## config.mk

```make
export PLATFORM = asap7
export DESIGN_NAME = kick_check_sequencer
export DESIGN_NICKNAME = d
export VERILOG_FILES = /design/src/rtl/kick_check_sequencer.sv
export SDC_FILE = /design/constraint.sdc
export NUM_CORES = 1
export LEC_CHECK = 0
export ABC_AREA = 1
export ABC_CLOCK_PERIOD_IN_PS = 570
export BUFFER_PORTS_ARGS = -buffer_cell BUFx2_ASAP7_75t_R
export CAP_MARGIN = 30
export CORE_ASPECT_RATIO = 0.7
export CORE_UTILIZATION = 40
export CORNER = TC
export CTS_CLUSTER_DIAMETER = 20
export DETAILED_ROUTE_END_ITERATION = 12
export PLACE_DENSITY = 0.67
export SLEW_MARGIN = 20
export SYNTH_ARGS = -nofsm -noshare
export SYNTH_HDL_FRONTEND = slang
export SYNTH_SLANG_ARGS = --single-unit
```

## constraint.sdc

```tcl
# times in ps, capacitances in fF
create_clock -name clk -period 570 [get_ports clk]
set_clock_uncertainty 15 [all_clocks]
set_input_delay 114 -clock clk [delete_from_list [all_inputs] [get_ports clk]]
set_output_delay 114 -clock clk [all_outputs]
set_load 1 [all_outputs]
```

## src/rtl/kick_check_sequencer.sv

```systemverilog
// kick_check_sequencer: serial SRS wall-kick search through one shared collision probe port.
// Tile type 1 is the I piece; orientation encodes 0=spawn, 1=R, 2=180, 3=L.
module kick_check_sequencer #(
    parameter int TEST_POSITIONS = 5,
    parameter int CHECK_LAT      = 1
) (
    input  logic       clk,
    input  logic       rst_l,
    input  logic       req_valid,
    output logic       req_ready,
    input  logic       req_dir,
    input  logic [2:0] req_type,
    input  logic [1:0] req_orientation,
    input  logic [4:0] req_row,
    input  logic [4:0] req_col,
    input  logic       abort,
    output logic       probe_valid,
    output logic [4:0] probe_row,
    output logic [4:0] probe_col,
    output logic [2:0] probe_type,
    output logic [1:0] probe_orientation,
    input  logic       probe_blocked,
    output logic       rsp_valid,
    output logic       rsp_ok,
    output logic [4:0] rsp_row,
    output logic [4:0] rsp_col,
    output logic [2:0] rsp_kick_idx,
    output logic       busy
);
    localparam logic [2:0] TYPE_I = 3'd1;
    typedef enum logic [1:0] {IDLE, PROBE, WAIT, DONE} state_t;

    // The eight SRS tables pair up as negations of four base tables; sel = {base, negate}.
    // Offsets are {row, col} with rows growing downward.
    function automatic logic [9:0] kick_off(input logic is_i, input logic dir,
                                            input logic [1:0] orient, input logic [2:0] k);
        logic [1:0] sel;
        logic [9:0] o;
        sel = 2'b00;
        case ({is_i, dir, orient})
            4'b0000: sel = 2'b11;
            4'b0010: sel = 2'b01;
            4'b0011: sel = 2'b10;
            4'b0100: sel = 2'b01;
            4'b0110: sel = 2'b11;
            4'b0111: sel = 2'b10;
            4'b1000: sel = 2'b11;
            4'b1010: sel = 2'b10;
            4'b1011: sel = 2'b01;
            4'b1100: sel = 2'b01;
            4'b1101: sel = 2'b11;
            4'b1111: sel = 2'b10;
            default: sel = 2'b00;
        endcase
        o = '0;
        case ({is_i, sel[1], k})
            5'b00001: o = {5'(0), 5'(-1)};
            5'b00010: o = {5'(-1), 5'(-1)};
            5'b00011: o = {5'(2), 5'(0)};
            5'b00100: o = {5'(2), 5'(-1)};
            5'b01001: o = {5'(0), 5'(1)};
            5'b01010: o = {5'(-1), 5'(1)};
            5'b01011: o = {5'(2), 5'(0)};
            5'b01100: o = {5'(2), 5'(1)};
            5'b10001: o = {5'(0), 5'(-2)};
            5'b10010: o = {5'(0), 5'(1)};
            5'b10011: o = {5'(1), 5'(-2)};
            5'b10100: o = {5'(-2), 5'(1)};
            5'b11001: o = {5'(0), 5'(-1)};
            5'b11010: o = {5'(0), 5'(2)};
            5'b11011: o = {5'(-2), 5'(-1)};
            5'b11100: o = {5'(1), 5'(2)};
            default:  o = '0;
        endcase
        return sel[0] ? {5'(0) - o[9:5], 5'(0) - o[4:0]} : o;
    endfunction

    state_t     state_q, state_d;
    logic [2:0] k_q, k_d, cnt_q, cnt_d, type_q, type_d, rsp_idx_q, rsp_idx_d;
    logic [1:0] orient_q, orient_d;
    logic [4:0] row_q, row_d, col_q, col_d, rsp_row_q, rsp_row_d, rsp_col_q, rsp_col_d;
    logic       dir_q, dir_d, rsp_ok_q, rsp_ok_d;
    logic [9:0] off;
    logic [4:0] kick_row, kick_col;

    always_comb begin
        off       = kick_off(type_q == TYPE_I, dir_q, orient_q, k_q);
        kick_row  = row_q + off[9:5];
        kick_col  = col_q + off[4:0];
        state_d   = state_q;
        k_d       = k_q;
        cnt_d     = cnt_q;
        dir_d     = dir_q;
        type_d    = type_q;
        orient_d  = orient_q;
        row_d     = row_q;
        col_d     = col_q;
        rsp_ok_d  = rsp_ok_q;
        rsp_row_d = rsp_row_q;
        rsp_col_d = rsp_col_q;
        rsp_idx_d = rsp_idx_q;
        if (abort && state_q != IDLE) begin
            state_d = IDLE;
        end else begin
            case (state_q)
                IDLE: if (req_valid) begin
                    dir_d    = req_dir;
                    type_d   = req_type;
                    orient_d = req_orientation;
                    row_d    = req_row;
                    col_d    = req_col;
                    k_d      = '0;
                    state_d  = PROBE;
                end
                PROBE: begin
                    cnt_d   = 3'(CHECK_LAT - 1);
                    state_d = WAIT;
                end
                WAIT: if (cnt_q != '0) begin
                    cnt_d = cnt_q - 3'd1;
                end else if (!probe_blocked) begin
                    rsp_ok_d  = 1'b1;
                    rsp_row_d = kick_row;
                    rsp_col_d = kick_col;
                    rsp_idx_d = k_q;
                    state_d   = DONE;
                end else if (k_q == 3'(TEST_POSITIONS - 1)) begin
                    rsp_ok_d  = 1'b0;
                    rsp_row_d = row_q;
                    rsp_col_d = col_q;
                    rsp_idx_d = '0;
                    state_d   = DONE;
                end else begin
                    k_d     = k_q + 3'd1;
                    state_d = PROBE;
                end
                DONE: state_d = IDLE;
            endcase
        end
    end

    always_ff @(posedge clk or negedge rst_l) begin
        if (!rst_l) begin
            state_q   <= IDLE;
            k_q       <= '0;
            cnt_q     <= '0;
            dir_q     <= 1'b0;
            type_q    <= '0;
            orient_q  <= '0;
            row_q     <= '0;
            col_q     <= '0;
            rsp_ok_q  <= 1'b0;
            rsp_row_q <= '0;
            rsp_col_q <= '0;
            rsp_idx_q <= '0;
        end else begin
            state_q   <= state_d;
            k_q       <= k_d;
            cnt_q     <= cnt_d;
            dir_q     <= dir_d;
            type_q    <= type_d;
            orient_q  <= orient_d;
            row_q     <= row_d;
            col_q     <= col_d;
            rsp_ok_q  <= rsp_ok_d;
            rsp_row_q <= rsp_row_d;
            rsp_col_q <= rsp_col_d;
            rsp_idx_q <= rsp_idx_d;
        end
    end

    assign req_ready         = state_q == IDLE;
    assign busy              = state_q != IDLE;
    assign probe_valid       = state_q == PROBE;
    assign rsp_valid         = state_q == DONE;
    assign probe_row         = kick_row;
    assign probe_col         = kick_col;
    assign probe_type        = type_q;
    assign probe_orientation = orient_q;
    assign rsp_ok            = rsp_ok_q;
    assign rsp_row           = rsp_row_q;
    assign rsp_col           = rsp_col_q;
    assign rsp_kick_idx      = rsp_idx_q;
endmodule

```

==> results.cfg, run 1 <==
[logic_synthesis]
ys_seq_area_share_pct = 35.3
ys_warn_count = 1
synth-simple-area-share_pct = 24.1
syn_inst = 321
ys.flop_type = DFFASRHQNx1
ys_ff_latch = 38
synth_comb_area_leader = simple AND/OR/NAND/NOR gates
synth_cell_type_count = 33
synth_compound_area_share_pct = 23.7
synthXorXnorAreaFrac_pct = 5.19
syn_avg_cell_area_sq_um = 0.127
synth_fa_ha_area_share_pct = 2.00
netlist_area_sq_um = 40.8
async_flop_share_pct = 100

[status]
violations = setup timing
status = complete, but fails checks

[clock_tree]
clk_pin_slew_ps = 23
root_buffer = BUFx4
cts_max_level = 2
cts_max_path_buffers = 2
insertion_delay_ps = 56
cts_sinks = 38
cts_tree = done
hold_buffers = 0
numCtsBuffers = 5

[routing]
vias = 2981
first_iter_violations = 59
vias_per_cell = 5.85
drc_errors = 0
m3_length_um = 337
m2_length_um = 320
first_pass_iters = 4
postRouteAntennaNets = 0
drt-total-wl_um = 757
m4_length_um = 79
wl_per_cell_um = 1.48

[sta]
hold_viol = 0
whs_ps = 41.8
setup_violations = 6
worst_slack_ps = -43.3
rsz0062_at_grt = true
slew_headroom_pct = 45.5
maxSlewViolCount = 0
fin_crit_sh_pct = 108
fmax_mhz = 1630
worst_pin_slew_ps = 174
period_needed_ps = 613

[floorplan]
initial_core_util_pct = 42.0
die_w_um = 14.1
rows = 30
fp.dieArea_sq_um = 147
io_pins = 54
coreArea_sq_um = 97.1
dieHeight_um = 10.4

[cells_and_area]
area_growth_pct = 27.6
fin_cells = 510
nets = 474
post-route-util_pct = 53.6
num_antenna_cells = 0
drive_gt1_share_pct = 34.7

[placement]
dp_cells = 473
place.gp.congestion = 0.551
portBuffers = 53
dpl.hpwl_um = 590

[global_routing]
grt_pass1_vias = 2741
grt_start_max_net_pins = 39
overflow = 0
grt_pass1_wl_um = 1240
grt_usage_pct = 6.51

[min_path]
min_path_type = reg2reg

[job]
cap_viol_max_count = 0

[power_and_ir_drop]
ir_drop_v = 0.00357
power_per_cell_area_nw_per_um2 = 14900
p_leak_nw = 39.1

[setup_path]
cp-end-kind = output pin
crit_fanout = 3
cp_data_required_time_ps = 441
start_kind = flop
path_class = reg2out
regToRegSetupSlack_ps = 82
crit_arrival_ps = 484
## routing by layer
metal	global-route usage (%)	share of wire [%]
M2	15.9	42
M7	0	0
M6	0	0
M3	11.8	45
M5	1.62	2.6
M4	2.77	10
## worst max-delay path, cell delays in order, from the launching register on
cell	delay, ps
DFFASRHQNx1	74
BUFx3	29
XOR2x1	27
NOR2x1	16
OAI21x1	16
BUFx6f	23
NOR2x2	10
OAI21x1	14
NAND2x1	15
XOR2x2	30
FAx1	46
FAx1	37
XOR2x2	36
XOR2x2	34
BUFx3	18
## path summary, 6_finish.rpt
kind / cells after the start / startpoint / end
worst max register to register: 16 / probe_orientation[0]$_DFFE_PN0P_ / rsp_col[3]$_DFFE_PN0P_
worst min-delay path: 1 / cnt_q[2]$_DFFE_PN0P_ / cnt_q[2]$_DFFE_PN0P_
max in group asynchronous: 1 / rst_l / k_q[2]$_DFFE_PN0P_
min in group asynchronous: 1 / rst_l / rsp_row[3]$_DFFE_PN0P_
worst min register to register: 1 / cnt_q[2]$_DFFE_PN0P_ / cnt_q[2]$_DFFE_PN0P_
worst max-delay path: 14 / probe_orientation[0]$_DFFE_PN0P_ / probe_col[3]
## cells by family (layout without fill, tap and decap cells)
family / count (synthesis) / count (layout)
adders and majority gates: 4 / 4
AOI/OAI and AO/OA: 90 / 90
and+or+nand+nor: 101 / 101
DFF: 38 / 38
other: 1 / 38
xor gates and xnor gates: 13 / 13
buffers and inverters: 74 / 166
## per-stage QoR
stage	area, sq um	setup WS [ps]	power (mW)	TNS [ps]
2_1_floorplan	42.4	15.3	0.527	0
3_3_place_gp	48.1	5.75	0.629	0
3_5_place_dp	48.1	0.311	0.633	0
4_1_cts	50.9	-42.5	0.751	-198
5_1_grt	52.0	-61.7	0.813	-307
6_report	52.0	-43.3	0.777	-197
## sequential cells by signal (all words and copies together), names as in the netlist
signal,count
row_q,5
state_q,2
k_q,3
cnt_q,3
rsp_row,5
rsp_ok,1
col_q,5
probe_orientation,2
rsp_col,5
dir_q,1
probe_type,3
rsp_kick_idx,3
## report_power, final
group / internal (mW) / total, mW / switching, mW / leakage, nW
Combinational: 0.292 / 0.567 / 0.275 / 31.7
Sequential: 0.120 / 0.153 / 0.0327 / 6.22
Clock: 0.0307 / 0.0570 / 0.0263 / 1.21
Total: 0.443 / 0.777 / 0.334 / 39.1
## cell usage after synthesis (4+ instances only)
cell type	count	share of area, %
DFFASRHQNx1	38	35
NAND2x1	22	4.7
FAx1	4	2.0
AO21x1	38	8.2
AND2x2	12	2.6
NAND2x2	4	1.4
NAND3x1	4	1.6
AO22x1	5	1.6
OA21x2	5	1.3
INVx1	58	6.2
BUFx2	7	1.3
XOR2x2	8	3.1
AOI21x1	18	5.2
OAI21x1	17	4.9
NOR2x1	42	9.0
AND3x1	6	1.3
## placed cells by master (no fill, tap or decap), drive strengths merged
cell       count
AND2          12
AND3           6
AO21          39
AO22           5
AO31           2
AOI21         18
BUF          104
DFFASRHQN     38
FA             4
INV           62
NAND2         26
NAND3          5
NOR2          45
NOR3           1
OA21           5
OA211          2
OAI21         17
OAI22          2
OR2            3
OR3            3
TIEHI         38
XNOR2          3
XOR2          10
## final cells by class
class | instances | area (sq um)
Timing Repair Buffer | 96 | 7.95
Fill cell | 550 | 45.1
Multi-Input combinational cell | 208 | 22.5
Tap cell | 60 | 1.75
Tie cell | 38 | 1.66
Sequential cell | 38 | 14.4
Clock buffer | 8 | 0.962
Inverter | 62 | 2.84
## what timing repair did
| action | in CTS | in global routing |
|---|---|---|
| gates resized for setup | 11 | 4 |
| pin swaps | 20 | 20 |
| setup buffers | 18 | 11 |
| endpoints found under the setup margin | 6 | 6 |
(Power assumes the default switching activity.)
==> run 2, diff against run 1 <==
CTS_BUF_LIST = BUFx8_ASAP7_75t_R   (was unset)
PLACE_DENSITY = unset   (was 0.67)
==> results.cfg, run 2 (synthesized netlist as in run 1, its figures left out) <==
[status]
status = complete, but fails checks
violations = setup timing

[routing]
vias = 2941
first_pass_iters = 2
drc_errors = 0
first_iter_violations = 47
postRouteAntennaNets = 0
drt-total-wl_um = 747
wl_per_cell_um = 1.49
vias_per_cell = 5.85

[cells_and_area]
area_growth_pct = 26.6
nets = 469
drive_gt1_share_pct = 33.6
layout_common_cells = INVx1, BUFx2, NOR2x1, BUFx3
fin_cells = 503
final_common_cell = INVx1
num_antenna_cells = 0
fillers = 569

[floorplan]
rows = 30
coreArea_sq_um = 97.1
fp.dieArea_sq_um = 147
initial_core_util_pct = 42.0
io_pins = 54
die_w_um = 14.1
dieHeight_um = 10.4

[global_routing]
grt_usage_pct = 6.61
overflow = 0
grt_pass1_wl_um = 1260
grt_start_max_net_pins = 39
grt_pass1_vias = 2768

[sta]
maxSlewViolCount = 0
rsz0062_at_grt = true
setup_violations = 5
worst_pin_slew_ps = 170
slew_headroom_pct = 46.8
fmax_mhz = 1680
period_needed_ps = 597
setup_tns_ps = -92.7
worst_slack_ps = -26.7
fin_crit_sh_pct = 105
hold_viol = 0

[setup_path]
timing.rr.start = probe_type[2]$_DFFE_PN0P_
crit_arrival_ps = 468
crit_fanout = 9
start_kind = flop
cp_data_required_time_ps = 441
regToRegSetupSlack_ps = 101
r2r_cells = 14
reg2reg_to = rsp_col[2]$_DFFE_PN0P_
path_class = reg2out
cp-end-kind = output pin

[min_path]
min_path_type = reg2reg
holdPathEnd = cnt_q[2]$_DFFE_PN0P_
hold-path-cell-count = 1
hp-start = cnt_q[2]$_DFFE_PN0P_

[clock_tree]
clk_pin_slew_ps = 15
root_buffer = BUFx8
numCtsBuffers = 5
cts_tree = done
cts_max_path_buffers = 2
cts_max_level = 2
insertion_delay_ps = 48
hold_buffers = 0
cts_sinks = 38

[power_and_ir_drop]
p_total_mw = 0.757
p_leak_nw = 38.9
ir_drop_v = 0.00319
power_per_cell_area_nw_per_um2 = 14700

[placement]
dpl.hpwl_um = 580
place.gp.congestion = 0.533
portBuffers = 53
dp_cells = 477

[job]
cap_viol_max_count = 0
==> run 2: changes by cell type in the layout (fill, tap and decap cells not counted), sizes merged <==
| cell | change |
|---|---|
| BUF | -7 |
==> run 2: per-layer routing <==
layer / part of all wire (%) / wire, um / vias up / track usage, %
M7: 0 / 0 / - / 0
M6: 0 / 0 / 0 / 0
M5: 3.6 / 27 / 0 / 2.05
M4: 6.4 / 48 / 31 / 2.42
M3: 45 / 333 / 108 / 11.9
M2: 45 / 338 / 1603 / 16.2
M1: - / - / 1199 / -
==> run 2: how the worst max path moves through the flow <==
stage / slack (ps) / startpoint / depth (start not counted) / end
after global placement: 8 / dir_q$_DFFE_PN0P_ / 13 / probe_row[3]
final: -27 / probe_type[2]$_DFFE_PN0P_ / 14 / probe_col[4]
after detailed placement: 0.8 / dir_q$_DFFE_PN0P_ / 13 / probe_row[3]
after global routing: -47 / probe_type[1]$_DFFE_PN0P_ / 15 / probe_col[4]
after floorplan: 15 / probe_type[2]$_DFFE_PN0P_ / 13 / probe_row[3]
after CTS: -32 / probe_type[1]$_DFFE_PN0P_ / 14 / probe_row[3]
==> run 2: cell type report <==
cell class                 count  area (sq um)  area share (%)
inverter                      62          2.83            5.48
tie                           38          1.66            3.22
sequential                    38          14.4            27.9
tap                           60          1.75            3.39
multi-input combinational    208          22.5            43.5
timing repair buffer          91          7.45            14.4
clock buffer                   6          1.05            2.03
==> run 2: metrics by stage <==
| step | area, sq um | hold WS [ps] | utilization, % | setup WS (ps) |
|---|---|---|---|---|
| 4_1_cts | 51.0 | 42.8 | 52.5 | -32.5 |
| 5_1_grt | 51.6 | 44.3 | 53.2 | -47.1 |
| 3_3_place_gp | 48.4 | 42.9 | 49.9 | 8.19 |
| 3_5_place_dp | 48.4 | 43.1 | 49.9 | 0.790 |
| 6_report | 51.6 | 42.6 | 53.2 | -26.7 |
| 2_1_floorplan | 42.4 | 40.8 | - | 15.3 |
==> run 2: power by group <==
group	switching [mW]	total [mW]	internal, mW
Clock	0.0258	0.0615	0.0357
Sequential	0.0334	0.154	0.121
Combinational	0.268	0.542	0.274
Total	0.327	0.757	0.430
==> run 2: worst max-delay path, stage by stage (launching register included) <==
cell         delay [ps]
DFFASRHQNx1          75
BUFx6f               28
NAND3x2              26
NOR2x1               26
AND2x2               29
INVx1                15
NAND2x1              12
XOR2x2               31
FAx1                 42
AND3x1               39
INVx1                12
NAND3x1              19
AOI21x1              15
OR2x2                28
BUFx3                18
==> run 2: repair_timing <==
| item | CTS | global route |
|---|---|---|
| setup buffers | 13 | 7 |
| pin swaps | 13 | 10 |
| endpoints found under the hold margin | 0 | 0 |
| gates resized for setup | 9 | 1 |
| endpoints found under the setup margin | 6 | 6 |
==> run 3, diff against run 2 <==
BUFFER_PORTS_ARGS = -buffer_cell BUFx3_ASAP7_75t_R   (was -buffer_cell BUFx2_ASAP7_75t_R)
==> results.cfg, run 3 (synthesized netlist as in run 1, its figures left out) <==
[setup_path]
cp_data_required_time_ps = 441
crit_fanout = 4
start_kind = flop
cp-end-kind = output pin
crit_arrival_ps = 467
path_class = reg2out

[floorplan]
coreArea_sq_um = 97.1
initial_core_util_pct = 42.0
die_w_um = 14.1
rows = 30
fp.dieArea_sq_um = 147
io_pins = 54
dieHeight_um = 10.4

[clock_tree]
root_buffer = BUFx8
cts_tree = done
insertion_delay_ps = 49
hold_buffers = 0
cts_sinks = 38
clk_pin_slew_ps = 17
numCtsBuffers = 5
cts_max_path_buffers = 2
cts_max_level = 2

[routing]
first_iter_violations = 85
postRouteAntennaNets = 0
vias = 2978
drc_errors = 0
wl_per_cell_um = 1.52
drt-total-wl_um = 765
first_pass_iters = 2
vias_per_cell = 5.93

[sta]
rsz0062_at_grt = true
maxSlewViolCount = 0
worst_slack_ps = -25.8
setup_violations = 6
fmax_mhz = 1680
fin_crit_sh_pct = 105
slew_headroom_pct = 61.3
worst_pin_slew_ps = 124
hold_viol = 0
period_needed_ps = 596

[cells_and_area]
layout_common_cells = BUFx3, INVx1, NOR2x1
drive_gt1_share_pct = 32.8
nets = 466
num_antenna_cells = 0
fin_cells = 502
fillers = 557
final_common_cell = BUFx3
post-route-util_pct = 53.7
area_growth_pct = 27.9

[placement]
place.gp.congestion = 0.528
portBuffers = 53
dp_cells = 474
dpl.hpwl_um = 590

[global_routing]
grt_pass1_vias = 2828
grt_start_max_net_pins = 39
grt_usage_pct = 6.69
grt_pass1_wl_um = 1280
overflow = 0

[power_and_ir_drop]
ir_drop_v = 0.00300
power_per_cell_area_nw_per_um2 = 14700
p_total_mw = 0.768
p_leak_nw = 40.3

[min_path]
min_path_type = reg2reg

[status]
violations = setup timing
status = complete, but fails checks

[job]
cap_viol_max_count = 0
[run 3: path summary, 6_finish.rpt]
| check | cells past startpoint | startpoint | to | slack, ps |
|---|---|---|---|---|
| min in group asynchronous | 1 | rst_l | rsp_row[3]$_DFFE_PN0P_ | 64 |
| max in group asynchronous | 1 | rst_l | col_q[4]$_DFFE_PN0P_ | 446 |
| setup / recovery | 15 | probe_orientation[0]$_DFFE_PN0P_ | probe_col[4] | -26 |
| hold / removal | 1 | cnt_q[2]$_DFFE_PN0P_ | cnt_q[2]$_DFFE_PN0P_ | 42 |
| setup reg to reg | 15 | probe_orientation[0]$_DFFE_PN0P_ | rsp_col[2]$_DFFE_PN0P_ | 101 |
| hold reg to reg | 1 | cnt_q[2]$_DFFE_PN0P_ | cnt_q[2]$_DFFE_PN0P_ | 42 |
[run 3: worst max-delay path, cell delays in order, from the launching register on]
cell	delay [ps]
DFFASRHQNx1	68
BUFx6f	25
XOR2x1	26
NOR2x1	16
OAI21x1	29
NOR2x1	21
OAI21x1	19
NAND2x1	12
XOR2x2	31
FAx1	42
AND3x1	37
BUFx3	20
NAND3x1	11
AOI21x1	19
OR2x2	24
BUFx3	16
[run 3: repair_timing]
action	CTS	global route
setup endpoints to repair	6	6
setup buffers	16	4
pin swaps	12	2
resized for setup	3	0
[run 3: where the power goes]
part	internal (mW)	switching, mW	total, mW
combinational	0.285	0.273	0.558
clock	0.0312	0.0289	0.0602
sequential	0.121	0.0294	0.150
total	0.436	0.331	0.768
[run 3: cell type report]
type / instances / area (sq um) / area share, %
multi-input cells: 208 / 22.5 / 43.1
flip-flops and latches: 38 / 14.4 / 27.6
repair buffers: 88 / 7.99 / 15.3
inverters: 62 / 2.81 / 5.40
well taps: 60 / 1.75 / 3.36
tie cells: 38 / 1.66 / 3.19
clock buffers: 5 / 0.875 / 1.68
clock inverters: 3 / 0.160 / 0.308
[run 3: layer usage]
layer / track usage [%] / routed length (um)
M7: 0 / 0
M4: 2.17 / 57
M3: 12.1 / 338
M2: 16.6 / 342
M5: 2.05 / 27
M6: 0 / 0
[run 3: through the flow]
stage | setup WS, ps | area [sq um] | hold slack, ps | TNS [ps]
6_report | -25.8 | 52.1 | 42.2 | -99.2
5_1_grt | -44.1 | 52.1 | 45.9 | -206
4_1_cts | -31.6 | 51.8 | 43.0 | -120
3_5_place_dp | 2.45 | 49.0 | 43.3 | 0
3_3_place_gp | 9.50 | 49.0 | 42.9 | 0
2_1_floorplan | 15.3 | 42.4 | 40.8 | 0
